--- src/rtl/time_entry_if.sv ---
// Keypad-side and counter-load-side signals of the microwave time-entry loader.
interface time_entry_if;
   localparam int unsigned DIGIT_W = 4;

   logic               key_valid;
   logic [DIGIT_W-1:0] key_code;
   logic               start;
   logic               clear;
   logic               timer_zero;
   logic [DIGIT_W-1:0] data_min;
   logic [DIGIT_W-1:0] data_sec_tens;
   logic [DIGIT_W-1:0] data_sec_ones;
   logic               loadn;
   logic               run;
   logic               err;

   modport master (
      output key_valid, key_code, start, clear, timer_zero,
      input  data_min, data_sec_tens, data_sec_ones, loadn, run, err
   );

   modport slave (
      input  key_valid, key_code, start, clear, timer_zero,
      output data_min, data_sec_tens, data_sec_ones, loadn, run, err
   );
endinterface

--- src/rtl/time_entry_loader.sv ---
// Collects keypad digits into M:SS, validates on start, pulses loadn, holds run until zero.
// Optional feature macro QUICKSTART_EN: start with no digits loads 0:30 instead of erroring.
module time_entry_loader (
   input  logic          clk,
   input  logic          rst,
   time_entry_if.slave   bus
);
   localparam int unsigned DIGIT_W = 4;
   localparam int unsigned CNT_W   = 2;

   typedef enum logic [1:0] {IDLE, ENTRY, LOAD, RUN} state_t;

   state_t             state, state_n;
   logic               key_q;
   logic [CNT_W-1:0]   cnt, cnt_n;
   logic [DIGIT_W-1:0] min_n, tens_n, ones_n;
   logic               err_n;

   logic key_edge_c;
   logic accept_c;
   logic time_ok_c;
   logic quick_c;

   assign key_edge_c = bus.key_valid && !key_q && (bus.key_code <= DIGIT_W'(9));
   assign accept_c   = key_edge_c && (cnt != CNT_W'(3));
   assign time_ok_c  = (bus.data_sec_tens <= DIGIT_W'(5)) &&
                       ({bus.data_min, bus.data_sec_tens, bus.data_sec_ones} != 12'd0);

`ifdef QUICKSTART_EN
   assign quick_c = (cnt == CNT_W'(0));
`else
   assign quick_c = 1'b0;
`endif

   // State register
   always_ff @(posedge clk) begin
      if (rst) state <= IDLE;
      else     state <= state_n;
   end

   // Next-state logic; priority clear > start > key
   always_comb begin
      state_n = state;
      if (bus.clear) begin
         state_n = IDLE;
      end else begin
         case (state)
            IDLE: begin
               if (bus.start) begin
                  if (time_ok_c || quick_c) state_n = LOAD;
               end else if (accept_c) begin
                  state_n = ENTRY;
               end
            end
            ENTRY:   if (bus.start && time_ok_c) state_n = LOAD;
            LOAD:    state_n = RUN;
            RUN:     if (bus.timer_zero) state_n = IDLE;
            default: state_n = IDLE;
         endcase
      end
   end

   // Digit shift register, digit count and error pulse next values
   always_comb begin
      min_n  = bus.data_min;
      tens_n = bus.data_sec_tens;
      ones_n = bus.data_sec_ones;
      cnt_n  = cnt;
      err_n  = 1'b0;
      if (bus.clear) begin
         min_n  = '0;
         tens_n = '0;
         ones_n = '0;
         cnt_n  = '0;
      end else begin
         case (state)
            IDLE, ENTRY: begin
               if (bus.start) begin
                  if (!time_ok_c) begin
                     if (state == IDLE && quick_c) begin
                        min_n  = DIGIT_W'(0);
                        tens_n = DIGIT_W'(3);
                        ones_n = DIGIT_W'(0);
                     end else begin
                        err_n = 1'b1;
                     end
                  end
               end else if (accept_c) begin
                  min_n  = bus.data_sec_tens;
                  tens_n = bus.data_sec_ones;
                  ones_n = bus.key_code;
                  cnt_n  = cnt + CNT_W'(1);
               end
            end
            RUN: begin
               if (bus.timer_zero) begin
                  min_n  = '0;
                  tens_n = '0;
                  ones_n = '0;
                  cnt_n  = '0;
               end
            end
            default: ;
         endcase
      end
   end

   // Registered outputs; loadn and run follow the state being entered
   always_ff @(posedge clk) begin
      if (rst) begin
         key_q             <= 1'b0;
         cnt               <= '0;
         bus.data_min      <= '0;
         bus.data_sec_tens <= '0;
         bus.data_sec_ones <= '0;
         bus.loadn         <= 1'b1;
         bus.run           <= 1'b0;
         bus.err           <= 1'b0;
      end else begin
         key_q             <= bus.key_valid;
         cnt               <= cnt_n;
         bus.data_min      <= min_n;
         bus.data_sec_tens <= tens_n;
         bus.data_sec_ones <= ones_n;
         bus.loadn         <= (state_n != LOAD);
         bus.run           <= (state_n == RUN);
         bus.err           <= err_n;
      end
   end
endmodule
--- src/flat_wrapper.sv ---
// flat-port wrapper written by rule: the top's interface ports become plain ports
module time_entry_loader_flat 
  (clk, rst, bus_key_valid, bus_key_code, bus_start, bus_clear, bus_timer_zero, bus_data_min, bus_data_sec_tens, bus_data_sec_ones, bus_loadn, bus_run, bus_err);
  time_entry_if bus_i ();
  input  logic clk;
  input  logic rst;
  input wire logic [$bits(bus_i.key_valid)-1:0] bus_key_valid;
  input wire logic [$bits(bus_i.key_code)-1:0] bus_key_code;
  input wire logic [$bits(bus_i.start)-1:0] bus_start;
  input wire logic [$bits(bus_i.clear)-1:0] bus_clear;
  input wire logic [$bits(bus_i.timer_zero)-1:0] bus_timer_zero;
  output wire logic [$bits(bus_i.data_min)-1:0] bus_data_min;
  output wire logic [$bits(bus_i.data_sec_tens)-1:0] bus_data_sec_tens;
  output wire logic [$bits(bus_i.data_sec_ones)-1:0] bus_data_sec_ones;
  output wire logic [$bits(bus_i.loadn)-1:0] bus_loadn;
  output wire logic [$bits(bus_i.run)-1:0] bus_run;
  output wire logic [$bits(bus_i.err)-1:0] bus_err;
  assign bus_i.key_valid = bus_key_valid;
  assign bus_i.key_code = bus_key_code;
  assign bus_i.start = bus_start;
  assign bus_i.clear = bus_clear;
  assign bus_i.timer_zero = bus_timer_zero;
  assign bus_data_min = bus_i.data_min;
  assign bus_data_sec_tens = bus_i.data_sec_tens;
  assign bus_data_sec_ones = bus_i.data_sec_ones;
  assign bus_loadn = bus_i.loadn;
  assign bus_run = bus_i.run;
  assign bus_err = bus_i.err;
  time_entry_loader u_core (.clk(clk), .rst(rst), .bus(bus_i));
endmodule
--- config.mk ---
export PLATFORM = asap7
export DESIGN_NAME = time_entry_loader_flat
export DESIGN_NICKNAME = d
export VERILOG_FILES = /design/src/rtl/time_entry_if.sv /design/src/rtl/time_entry_loader.sv /design/src/flat_wrapper.sv
export SDC_FILE = /design/constraint.sdc
export NUM_CORES = 1
export LEC_CHECK = 0
export ABC_AREA = 1
export BUFFER_PORTS_ARGS = -buffer_cell BUFx3_ASAP7_75t_R
export CAP_MARGIN = 0
export CELL_PAD_IN_SITES_DETAIL_PLACEMENT = 2
export CELL_PAD_IN_SITES_GLOBAL_PLACEMENT = 2
export CORE_MARGIN = 2
export CORE_UTILIZATION = 39
export CORNER = WC
export CTS_BUF_LIST = BUFx4_ASAP7_75t_R
export DETAILED_ROUTE_END_ITERATION = 16
export PLACE_DENSITY = 0.89
export SYNTH_ARGS = -nofsm -noshare
export SYNTH_HDL_FRONTEND = slang
export SYNTH_SLANG_ARGS = --single-unit
--- constraint.sdc ---
# times in ps, capacitances in fF
create_clock -name clk -period 710 [get_ports clk]
set_clock_uncertainty 10 [all_clocks]
set_input_delay 71 -clock clk [delete_from_list [all_inputs] [get_ports clk]]
set_output_delay 71 -clock clk [all_outputs]
set_load 2 [all_outputs]
--- asap7_excerpts/config.mk ---
# Excerpt of asap7/config.mk
# The design's config.mk overrides what is set with ?=.
export DONT_USE_CELLS          = *x1p*_ASAP7* *xp*_ASAP7*
export DONT_USE_CELLS          += SDF* ICG*
export PLACE_DENSITY ?= 0.60
export MIN_ROUTING_LAYER       ?= M2
export MIN_CLK_ROUTING_LAYER   ?= M4
export MAX_ROUTING_LAYER       ?= M7
--- asap7_excerpts/tech.lef ---
# Excerpt of asap7/lef/asap7_tech_1x_201209.lef
LAYER M1
  TYPE ROUTING ;
  DIRECTION VERTICAL ;
  PITCH 0.036 ;
  WIDTH 0.018 ;
END M1
LAYER M2
  TYPE ROUTING ;
  DIRECTION HORIZONTAL ;
  WIDTH 0.018 ;
  PITCH 0.045 0.036 ;
END M2
LAYER M3
  TYPE ROUTING ;
  DIRECTION VERTICAL ;
  PITCH 0.036 ;
  WIDTH 0.018 ;
END M3
LAYER M4
  TYPE ROUTING ;
  DIRECTION HORIZONTAL ;
  PITCH 0.048 ;
  WIDTH 0.024 ;
END M4
LAYER M5
  TYPE ROUTING ;
  DIRECTION VERTICAL ;
  PITCH 0.048 ;
  WIDTH 0.024 ;
END M5
LAYER M6
  TYPE ROUTING ;
  DIRECTION HORIZONTAL ;
  PITCH 0.064 ;
  WIDTH 0.032 ;
END M6
LAYER M7
  TYPE ROUTING ;
  DIRECTION VERTICAL ;
  PITCH 0.064 ;
  WIDTH 0.032 ;
  TYPE ROUTING ;
  DIRECTION VERTICAL ;
END M7
# Excerpt of asap7/lef/asap7sc7p5t_28_R_1x_220121a.lef
SITE asap7sc7p5t
  CLASS CORE ;
  SIZE 0.054 BY 0.270 ;
END asap7sc7p5t
--- asap7_excerpts/setRC.tcl ---
# Excerpt of asap7/setRC.tcl
# kohm/um and fF/um, for estimates until the routed wires are extracted.
set_layer_rc -layer M2 -resistance 4.62311E-02 -capacitance 1.84542E-01
set_layer_rc -layer M3 -resistance 3.63251E-02 -capacitance 1.53955E-01
set_layer_rc -layer M4 -resistance 2.03083E-02 -capacitance 1.89434E-01
set_layer_rc -layer M5 -resistance 1.93005E-02 -capacitance 1.71593E-01
set_layer_rc -layer M6 -resistance 1.18619E-02 -capacitance 1.76146E-01
set_layer_rc -layer M7 -resistance 1.25311E-02 -capacitance 1.47030E-01
set_wire_rc -signal -resistance 3.23151E-02 -capacitance 1.73323E-01
set_wire_rc -clock -resistance 5.13971E-02 -capacitance 1.44549E-01
--- asap7_excerpts/cells.lib ---
/* An excerpt, not the whole library; the values are those that the flow read. Cells: for some kinds
   of gate, the type with the most total area after synthesis (run 1). Some cells of the worst setup
   path after layout (run 1) are included. Some of that path's arcs have their delay table, with
   only the index points near the path's slews and loads. All files have the units and conditions of
   the first. Everything else is left out. */
/* asap7/lib/NLDM/asap7sc7p5t_AO_RVT_SS_nldm_211120.lib.gz */
library (asap7sc7p5t_AO_RVT_SS_nldm_211120) {
  delay_model : table_lookup;
  capacitive_load_unit (1,ff);
  leakage_power_unit : "1pW";
  time_unit : "1ps";
  voltage_unit : "1V";
  input_threshold_pct_fall : 50;
  input_threshold_pct_rise : 50;
  nom_temperature : 100;
  nom_voltage : 0.63;
  output_threshold_pct_fall : 50;
  output_threshold_pct_rise : 50;
  slew_lower_threshold_pct_fall : 10;
  slew_lower_threshold_pct_rise : 10;
  slew_upper_threshold_pct_fall : 90;
  slew_upper_threshold_pct_rise : 90;
  operating_conditions (PVT_0P63V_100C) {
    process : 1;
    temperature : 100;
    voltage : 0.63;
  }
  cell (AOI21x1_ASAP7_75t_R) {
    area : 0.11664;
    leakage_power () {
      value : 1808.77;
    }
    pin (Y) {
      direction : output;
      function : "(!A1 * !B) + (!A2 * !B)";
    }
    pin (A1) {
      direction : input;
      capacitance : 1.02945;
    }
    pin (A2) {
      direction : input;
      capacitance : 0.885352;
    }
    pin (B) {
      direction : input;
      capacitance : 1.06635;
    }
  }
}
/* asap7/lib/NLDM/asap7sc7p5t_INVBUF_RVT_SS_nldm_220122.lib.gz */
library (asap7sc7p5t_INVBUF_RVT_SS_nldm_211120) {
  lu_table_template (delay_template_7x7_x1) {
    variable_1 : input_net_transition;
    variable_2 : total_output_net_capacitance;
  }
  cell (INVx1_ASAP7_75t_R) {
    area : 0.04374;
    leakage_power () {
      value : 707.158;
    }
    pin (Y) {
      direction : output;
      function : "!A";
      timing () {
        related_pin : "A";
        timing_sense : negative_unate;
        timing_type : combinational;
        cell_rise (delay_template_7x7_x1) {
          index_1 ("80, 160");
          index_2 ("5.76, 11.52, 23.04");
          values ( \
            "70.5385, 107.323, 180.453", \
            "96.2208, 137.845, 211.234" \
          );
        }
      }
    }
    pin (A) {
      direction : input;
      capacitance : 0.578766;
    }
  }
}
/* asap7/lib/NLDM/asap7sc7p5t_OA_RVT_SS_nldm_211120.lib.gz */
library (asap7sc7p5t_OA_RVT_SS_nldm_211120) {
  lu_table_template (delay_template_7x7_x1) {
    variable_1 : input_net_transition;
    variable_2 : total_output_net_capacitance;
  }
  cell (OAI21x1_ASAP7_75t_R) {
    area : 0.11664;
    leakage_power () {
      value : 1909.21;
    }
    pin (Y) {
      direction : output;
      function : "(!A1 * !A2) + (!B)";
      timing () {
        related_pin : "A1";
        timing_sense : negative_unate;
        timing_type : combinational;
        cell_fall (delay_template_7x7_x1) {
          index_1 ("20, 40");
          index_2 ("1.44, 2.88, 5.76, 11.52");
          values ( \
            "17.9204, 24.3574, 37.0268, 62.2047", \
            "22.0894, 29.4123, 42.3568, 67.5714" \
          );
        }
      }
    }
    pin (A1) {
      direction : input;
      capacitance : 1.02824;
    }
    pin (A2) {
      direction : input;
      capacitance : 0.874367;
    }
    pin (B) {
      direction : input;
      capacitance : 1.16756;
    }
  }
}
/* asap7/lib/NLDM/asap7sc7p5t_SEQ_RVT_SS_nldm_220123.lib */
library (asap7sc7p5t_SEQ_RVT_SS_nldm_220123) {
  lu_table_template (delay_template_7x7) {
    variable_1 : input_net_transition;
    variable_2 : total_output_net_capacitance;
  }
  cell (DFFHQNx1_ASAP7_75t_R) {
    area : 0.2916;
    leakage_power () {
      value : 3148.24;
    }
    pin (QN) {
      direction : output;
      function : "IQN";
      timing () {
        related_pin : "CLK";
        timing_sense : non_unate;
        timing_type : rising_edge;
        cell_fall (delay_template_7x7) {
          index_1 ("20, 40, 80");
          index_2 ("2.88, 5.76, 11.52");
          values ( \
            "95.7604, 114.813, 145.952", \
            "102.591, 121.647, 152.842", \
            "113.216, 132.27, 163.476" \
          );
        }
      }
    }
    pin (CLK) {
      direction : input;
      capacitance : 0.446638;
    }
    pin (D) {
      direction : input;
      capacitance : 0.524726;
    }
    ff (IQN,IQNN) {
      clocked_on : "CLK";
      next_state : "!D";
    }
  }
}
/* asap7/lib/NLDM/asap7sc7p5t_SIMPLE_RVT_SS_nldm_211120.lib.gz */
library (asap7sc7p5t_SIMPLE_RVT_SS_nldm_211120) {
  lu_table_template (delay_template_7x7_x1) {
    variable_1 : input_net_transition;
    variable_2 : total_output_net_capacitance;
  }
  cell (NOR2x1_ASAP7_75t_R) {
    area : 0.08748;
    pin (Y) {
      direction : output;
      function : "(!A * !B)";
      timing () {
        related_pin : "B";
        timing_sense : negative_unate;
        timing_type : combinational;
        cell_rise (delay_template_7x7_x1) {
          index_1 ("20, 40, 80, 160");
          index_2 ("0.72, 1.44, 2.88");
          values ( \
            "16.5138, 21.2471, 30.6211", \
            "20.4932, 26.8619, 36.9603", \
            "25.4163, 33.7926, 47.462", \
            "30.898, 42.3245, 60.5409" \
          );
        }
      }
    }
    pin (A) {
      direction : input;
      capacitance : 0.940205;
    }
    pin (B) {
      direction : input;
      capacitance : 0.955654;
    }
  }
  cell (OR2x2_ASAP7_75t_R) {
    area : 0.08748;
    pin (Y) {
      direction : output;
      function : "(A) + (B)";
      timing () {
        related_pin : "B";
        timing_sense : positive_unate;
        timing_type : combinational;
        cell_rise (delay_template_7x7_x1) {
          index_1 ("80, 160, 320");
          index_2 ("1.44, 2.88");
          values ( \
            "48.3695, 53.9155", \
            "63.1556, 69.0003", \
            "83.7985, 90.4049" \
          );
        }
      }
    }
    pin (A) {
      direction : input;
      capacitance : 0.473034;
    }
    pin (B) {
      direction : input;
      capacitance : 0.486821;
    }
  }
  cell (OR3x1_ASAP7_75t_R) {
    area : 0.08748;
    leakage_power () {
      value : 1201.74;
    }
    pin (Y) {
      direction : output;
      function : "(A) + (B) + (C)";
    }
    pin (A) {
      direction : input;
      capacitance : 0.549179;
    }
    pin (B) {
      direction : input;
      capacitance : 0.510903;
    }
    pin (C) {
      direction : input;
      capacitance : 0.511424;
    }
  }
}
; Cells and area after synthesis (run 1), for the excerpt's cell types
[synth_cells_by_type]
columns = cell, n, area_um2
row1 = DFFHQNx1, 20, 5.832
row2 = OAI21x1, 17, 1.983
row3 = AOI21x1, 15, 1.750
row4 = INVx1, 25, 1.094
row5 = OR3x1, 12, 1.050
row6 = NOR2x1, 7, 0.612
row7 = OR2x2, 1, 0.087
row8 = other types (18), 36, 4.374
row9 = total, 133, 16.782

; Worst setup path after layout (run 1), arc by arc
; Loads are pin plus wire capacitance. Wire resistance can move a delay away from a plain table lookup.
[layout_path_start]
kind = register to register
launch_clock_arrival_ps = 73.0
[layout_arcs]
columns = cell, arc, edges, wire_delay_in_ps, input_transition_ps, fanout, load_cap_fF, arc_delay_ps
row1 = DFFHQNx1, CLK -> QN, rise -> fall, 0.0, 32.6, 7, 6.75, 124.3
row2 = INVx1, A -> Y, fall -> rise, 0.4, 93.4, 15, 10.92, 108.0
row3 = OR2x2, B -> Y, rise -> rise, 0.9, 173.4, 1, 1.09, 63.4
row4 = OAI21x1, A1 -> Y, rise -> fall, 0.1, 21.1, 3, 4.11, 30.0
row5 = NOR2x1, B -> Y, fall -> rise, 0.2, 51.1, 1, 0.78, 22.4
[layout_path_end]
arrival_time_ps = 422.8
t_required_ps = 755.9
setup_slack_ps = 333.2

==> results.md, run 1 <==
* Gpl congestion at roughly 0.48
* Max-Cap Viols at 0
* Slew margin rel. at about 25%
* CP Launch Type: flop
* Post-Syn Area at roughly 17 um^2
* Worst-path clk slew at around 33 ps
* Worst min-delay path class: in2reg
* Residual DRC count at 0
* CTS Sinks at 20
* Tcrit/Tclk final at between 50 and 60%
* Worst-path fanout max at 15
* Cells on Worst Hold Path at 2
* Element type at the critical path end: flop
* Multi-input logic area at 8.84 um^2
* Hold buffer count at CTS at 0
* H-tree depth at 1
* Post-cts resize count at 0
* Antenna-violating nets left at 0
* Number of global-route vias before repair at roughly 1.2k
* Clk root buf: BUFx4
* Total track usage at between 4 and 5%
* Worst-skew pair later-pin latency at 73 ps
* Slew @ Worst Pin at roughly 240 ps
* Layout net count at roughly 170
* Critical Path Max Stage Delay at 124 ps
* Ant diodes at 0
* Critical path depth in cells at 4
* Cells along the critical path: INVx1 > OR2x2 > OAI21x1 > NOR2x1
* Area post-placement at 19.3 um^2
* Final core occ at 48.8%
* First-pass GRT wire length at 577 um
* Sequential area share after synthesis at 34.8%
* Die area at between 100 and 150 um^2
* Die Wd at about 11 um
* Most common cell after layout, fill and taps aside: INVx1
* Largest net degree at the start of global routing at 16
* Final hold viol count at 0
* Fin cells at 200
* Sw Share at between 20% and 30%
* Lkg Pwr at roughly 240 nW
* Router iterations before antenna repair at 3
* WS Path Type: reg2reg
* Max-slew violations at 0
* Internal at approximately 0.035 mW
* Combinational power share at between 10 and 15%
* Share of cells above drive strength 1 at 28.6%
* Syn Nets at ~140
* Asr flop ratio synth at 0%
* Initial core utilization at between 40% and 50%
* WL/cell at 1.79 um
* Total number of vias at around 1.1k
* CP Buf/Inv Count at 1
* Initial DRC Count at 11
* Top FF cell, synth: DFFHQNx1
* IO Pins at 25
* Syn. warnings at 1
* Hpwl dp at between 200 and 300 um
* Register area at a little under 6 um^2
* TritonCTS clock tree: done
* Final min period at between 300 and 400 ps
* Worst R2R Path Depth at 4
* Setup_tns at 0 ps
* RSZ-0062 raised after global routing: no
* Switching power at 0.0121 mW
* Clk network pwr share at slightly below 30%
* Sequential power share at ~57%
* Die H at 10.6 um
* Power Total at about 0.047 mW
* Vias per cell at between 5 and 6
* Worst Path Required at ~760 ps
* Synth area leader: DFFHQNx1
* Num rows at 23
* Grt ovf at 0
* Core Area at a little over 40 um^2
* Synth Instances at about 130
* Avg Inst Size Synth at 0.126 um^2
* Port bufs at 24
* Final WL at between 300 and 400 um
* Routed length on M4 at between 15 and 20 um
* Fillers at 270
* Delay-heaviest family, CP: flip-flops
* Postcts setup bufs at 0
* Status: finished, final reports clean
* Num CTS Buffers at 3
* Area grow syn2layout at 16.9%
* Largest cells by area after synthesis: DFFHQNx1 (35%), OAI21x1 (12%), AOI21x1 (10%), INVx1 (6.5%), OR3x1 (6.3%)
* Final Setup Violations at 0
* WL M2 at 142 um
* Clock Tree Buf Depth at 2
* PwrDens at roughly 2400 nW/um^2
* Register bit total from synthesis at 20
* Synth cell types at 25
* Max rail drop VDD at 712 uV
* Post-Place Cells at 197
* WL M3 at 179 um
* CP Data Arrival Time at between 400 and 500 ps
* Fmax at between 2000 and 3000 MHz
* Worst path slowest cell: DFFHQNx1
* Post-synth top area share at 34.8%
* Most frequent cells in the layout: INVx1 (25), BUFx3 (24), DFFHQNx1 (20), OAI21x1 (17), AOI21x1 (15)
* Final instance area at a little under 20 um^2
## stage by stage
stage,setup slack (ps),hold WS (ps)
2_1_floorplan,399,55.8
3_3_place_gp,342,75.2
3_5_place_dp,331,76.7
4_1_cts,330,2.26
5_1_grt,316,0.565
6_report,333,2.81
## cells in the mapped netlist, drive strengths merged, types with 2 or more instances
| cell type | instances |
|---|---|
| AO21 | 2 |
| AOI21 | 15 |
| BUF | 6 |
| AND2 | 3 |
| INV | 27 |
| OAI21 | 17 |
| OA21 | 2 |
| NAND3 | 3 |
| NOR2 | 11 |
| DFFHQN | 20 |
| AND3 | 2 |
| OR3 | 12 |
| NAND2 | 11 |
## power by group through the flow
stage / combinational, mW / clock (mW) / sequential [mW]
6_report: 0.00683 / 0.0137 / 0.0269
5_1_grt: 0.00715 / 0.0148 / 0.0268
4_1_cts: 0.00692 / 0.0139 / 0.0269
3_5_place_dp: 0.00690 / 0 / 0.0279
3_3_place_gp: 0.00673 / 0 / 0.0279
2_1_floorplan: 0.00582 / 0 / 0.0278
## cell type report
cell class | count | share of cell area (%)
repair buffers | 24 | 10.7
flip-flops and latches | 20 | 29.7
multi-input cells | 80 | 45.0
inverters | 27 | 6.17
clock buffers | 3 | 1.56
well taps | 46 | 6.84
## path summary, 6_finish.rpt
| kind | end | startpoint | slack (ps) |
|---|---|---|---|
| setup / recovery | u_core.bus.run$_SDFF_PP0_ | u_core.state[1]$_SDFF_PP0_ | 333 |
| hold / removal | u_core.state[0]$_SDFF_PP0_ | rst | 3 |
| setup reg to reg | u_core.bus.run$_SDFF_PP0_ | u_core.state[1]$_SDFF_PP0_ | 333 |
| hold reg to reg | u_core.cnt[1]$_SDFFE_PP0P_ | u_core.cnt[1]$_SDFFE_PP0P_ | 76 |
## cell families after synthesis
group / after synthesis / synth area share [%]
and+or+nand+nor: 43 / 27.0
AOI/OAI and AO/OA: 37 / 25.6
buffers and inverters: 33 / 12.6
DFF: 20 / 34.8
## flip-flops by register name, indices dropped and copies added, names as in the netlist
name	cells
u_core.bus.loadn	1
u_core.bus.err	1
u_core.bus.data_sec_ones	4
u_core.bus.data_sec_tens	4
u_core.state	2
u_core.bus.data_min	4
u_core.key_q	1
u_core.cnt	2
u_core.bus.run	1
## per-layer routing
layer	global-route usage [%]	share of wire, %	vias up
M7	0	0	-
M6	0	0	0
M5	1.86	4.5	0
M4	1.20	5.3	15
M3	8.57	50	35
M2	7.89	40	603
M1	-	-	462
(Power assumes the default switching activity.)
==> run 2, diff against run 1 <==
Settings changed: CORE_UTILIZATION 39 to 33, PLACE_DENSITY 0.89 to 0.8.
Clock period 710 ps to 320 ps, I/O delays scaled along.
==> results.md, run 2 (synthesized netlist as in run 1, its figures left out) <==
* Final WL at roughly 380 um
* Worst min-delay path class: in2reg
* Num CTS Buffers at 3
* Share of cells above drive strength 1 at 38.2%
* Max rail drop VDD at between 1000 and 1500 uV
* First-pass GRT wire length at 644 um
* Die area at 124 um^2
* Final setup margin at roughly 13 ps
* Die H at 11.1 um
* H-tree depth at 1
* WS Path Type: reg2reg
* Fmax at between 3000 and 4000 MHz
* Worst hold slack at roughly 4.4 ps
* Setup_tns at 0 ps
* Largest net degree at the start of global routing at 16
* Worst-path fanout max at 15
* CP Data Arrival Time at between 300 and 400 ps
* Hpwl dp at 297 um
* Worst Path Required at approximately 370 ps
* Final hold viol count at 0
* Core Area at approximately 48 um^2
* Vias per cell at 5.39
* Router iterations before antenna repair at 2
* Fillers at about 340
* RSZ-0062 raised after global routing: yes
* Clock Tree Buf Depth at 2
* Tcrit/Tclk final at 95.9%
* Final min period at around 310 ps
* Area grow syn2layout at 30.2%
* Most common cell after layout, fill and taps aside: INVx1
* Initial core utilization at between 30% and 40%
* Number of global-route vias before repair at approximately 1.3k
* PwrDens at 5100 nW/um^2
* Initial DRC Count at 15
* WL M2 at 147 um
* IO Pins at 25
* Most frequent cells in the layout: INVx1 (25), BUFx3 (24), DFFHQNx1 (20), BUFx2 (18), OAI21x1 (17)
* CTS Sinks at 20
* Max-Cap Viols at 0
* TritonCTS clock tree: done
* Die Wd at between 10 and 15 um
* Residual DRC count at 0
* Max-slew violations at 0
* Antenna-violating nets left at 0
* Clk root buf: BUFx4
* Worst-skew pair later-pin latency at about 76 ps
* Worst-path clk slew at approximately 36 ps
* Ant diodes at 0
* Multi-input logic area at roughly 9.0 um^2
* Power Total at about 0.11 mW
* Layout net count at 189
* WL M3 at approximately 190 um
* Register area at between 5 and 6 um^2
* Routed length on M4 at around 23 um
* WL/cell at about 1.7 um
* Num rows at 25
* CP Launch Type: flop
* Lkg Pwr at 286 nW
* Element type at the critical path end: flop
* Biggest regs: u_core.bus.data_min: 4 flops, u_core.bus.data_sec_ones: 4 flops, u_core.bus.data_sec_tens: 4 flops
* Grt ovf at 0
* Gpl congestion at around 0.5
* Slew @ Worst Pin at between 100 and 150 ps
* Slew margin rel. at 61.1%
* Place WS at -3.87 ps
* Status: finished, final reports clean
* Port bufs at 24
* Total track usage at approximately 4.0%
* Final Setup Violations at 0
* Total number of vias at ~1.2k
[run 2: per-stage QoR]
| step | instances | instance area (um^2) | util, % |
|---|---|---|---|
| floorplan | 133 | 16.8 | - |
| global placement | 206 | 19.9 | 41.8 |
| detailed placement | 206 | 19.9 | 41.8 |
| CTS | 225 | 21.6 | 45.3 |
| global route | 228 | 21.9 | 45.8 |
| finish | 228 | 21.9 | 45.8 |
[run 2: cell type report]
type / instances / area share, %
clock buffer: 3 / 1.40
clock inverter: 1 / 0.334
inverter: 27 / 5.54
multi-input combinational: 81 / 41.1
sequential: 20 / 26.7
tap: 50 / 6.67
timing repair buffer: 46 / 18.3
[run 2: per-layer routing]
metal	part of all wire [%]	vias to the layer above	track usage, %
M1	-	510	-
M2	38	656	7.90
M3	50	44	8.33
M4	6.0	20	1.62
M5	5.0	0	1.50
M6	0	0	0
M7	0	-	0
[run 2: path summary, 6_finish.rpt]
path	start	end	slack, ps	cells past startpoint
setup / recovery	u_core.cnt[0]$_SDFFE_PP0P_	u_core.bus.run$_SDFF_PP0_	13	6
setup reg to reg	u_core.cnt[0]$_SDFFE_PP0P_	u_core.bus.run$_SDFF_PP0_	13	6
hold / removal	bus_start	u_core.state[1]$_SDFF_PP0_	4	3
hold reg to reg	u_core.bus.data_min[3]$_SDFFE_PP0P_	u_core.bus.data_min[3]$_SDFFE_PP0P_	94	3
[run 2: worst max-delay path, cell delays in order, from the launching register on]
cell	delay [ps]
DFFHQNx1	97
NOR2x2	29
NOR2x2	24
NAND3x2	40
AOI21x1	32
OAI21x1	37
NOR2x1	21
[run 2: what timing repair did]
item	4_1_cts	5_1_grt
hold endpoints to repair	8	0
hold buffers	11	0
setup buffers	3	3
gates cloned	1	0
gates resized for setup	1	0
pin swaps	1	1
endpoints found under the setup margin	12	13
[run 2: where the power goes]
group	leakage (nW)	switching (mW)	internal, mW	total [mW]
clock	6.01	0.0192	0.0143	0.0335
combinational	228	0.0103	0.00809	0.0186
sequential	51.7	0.000487	0.0588	0.0593
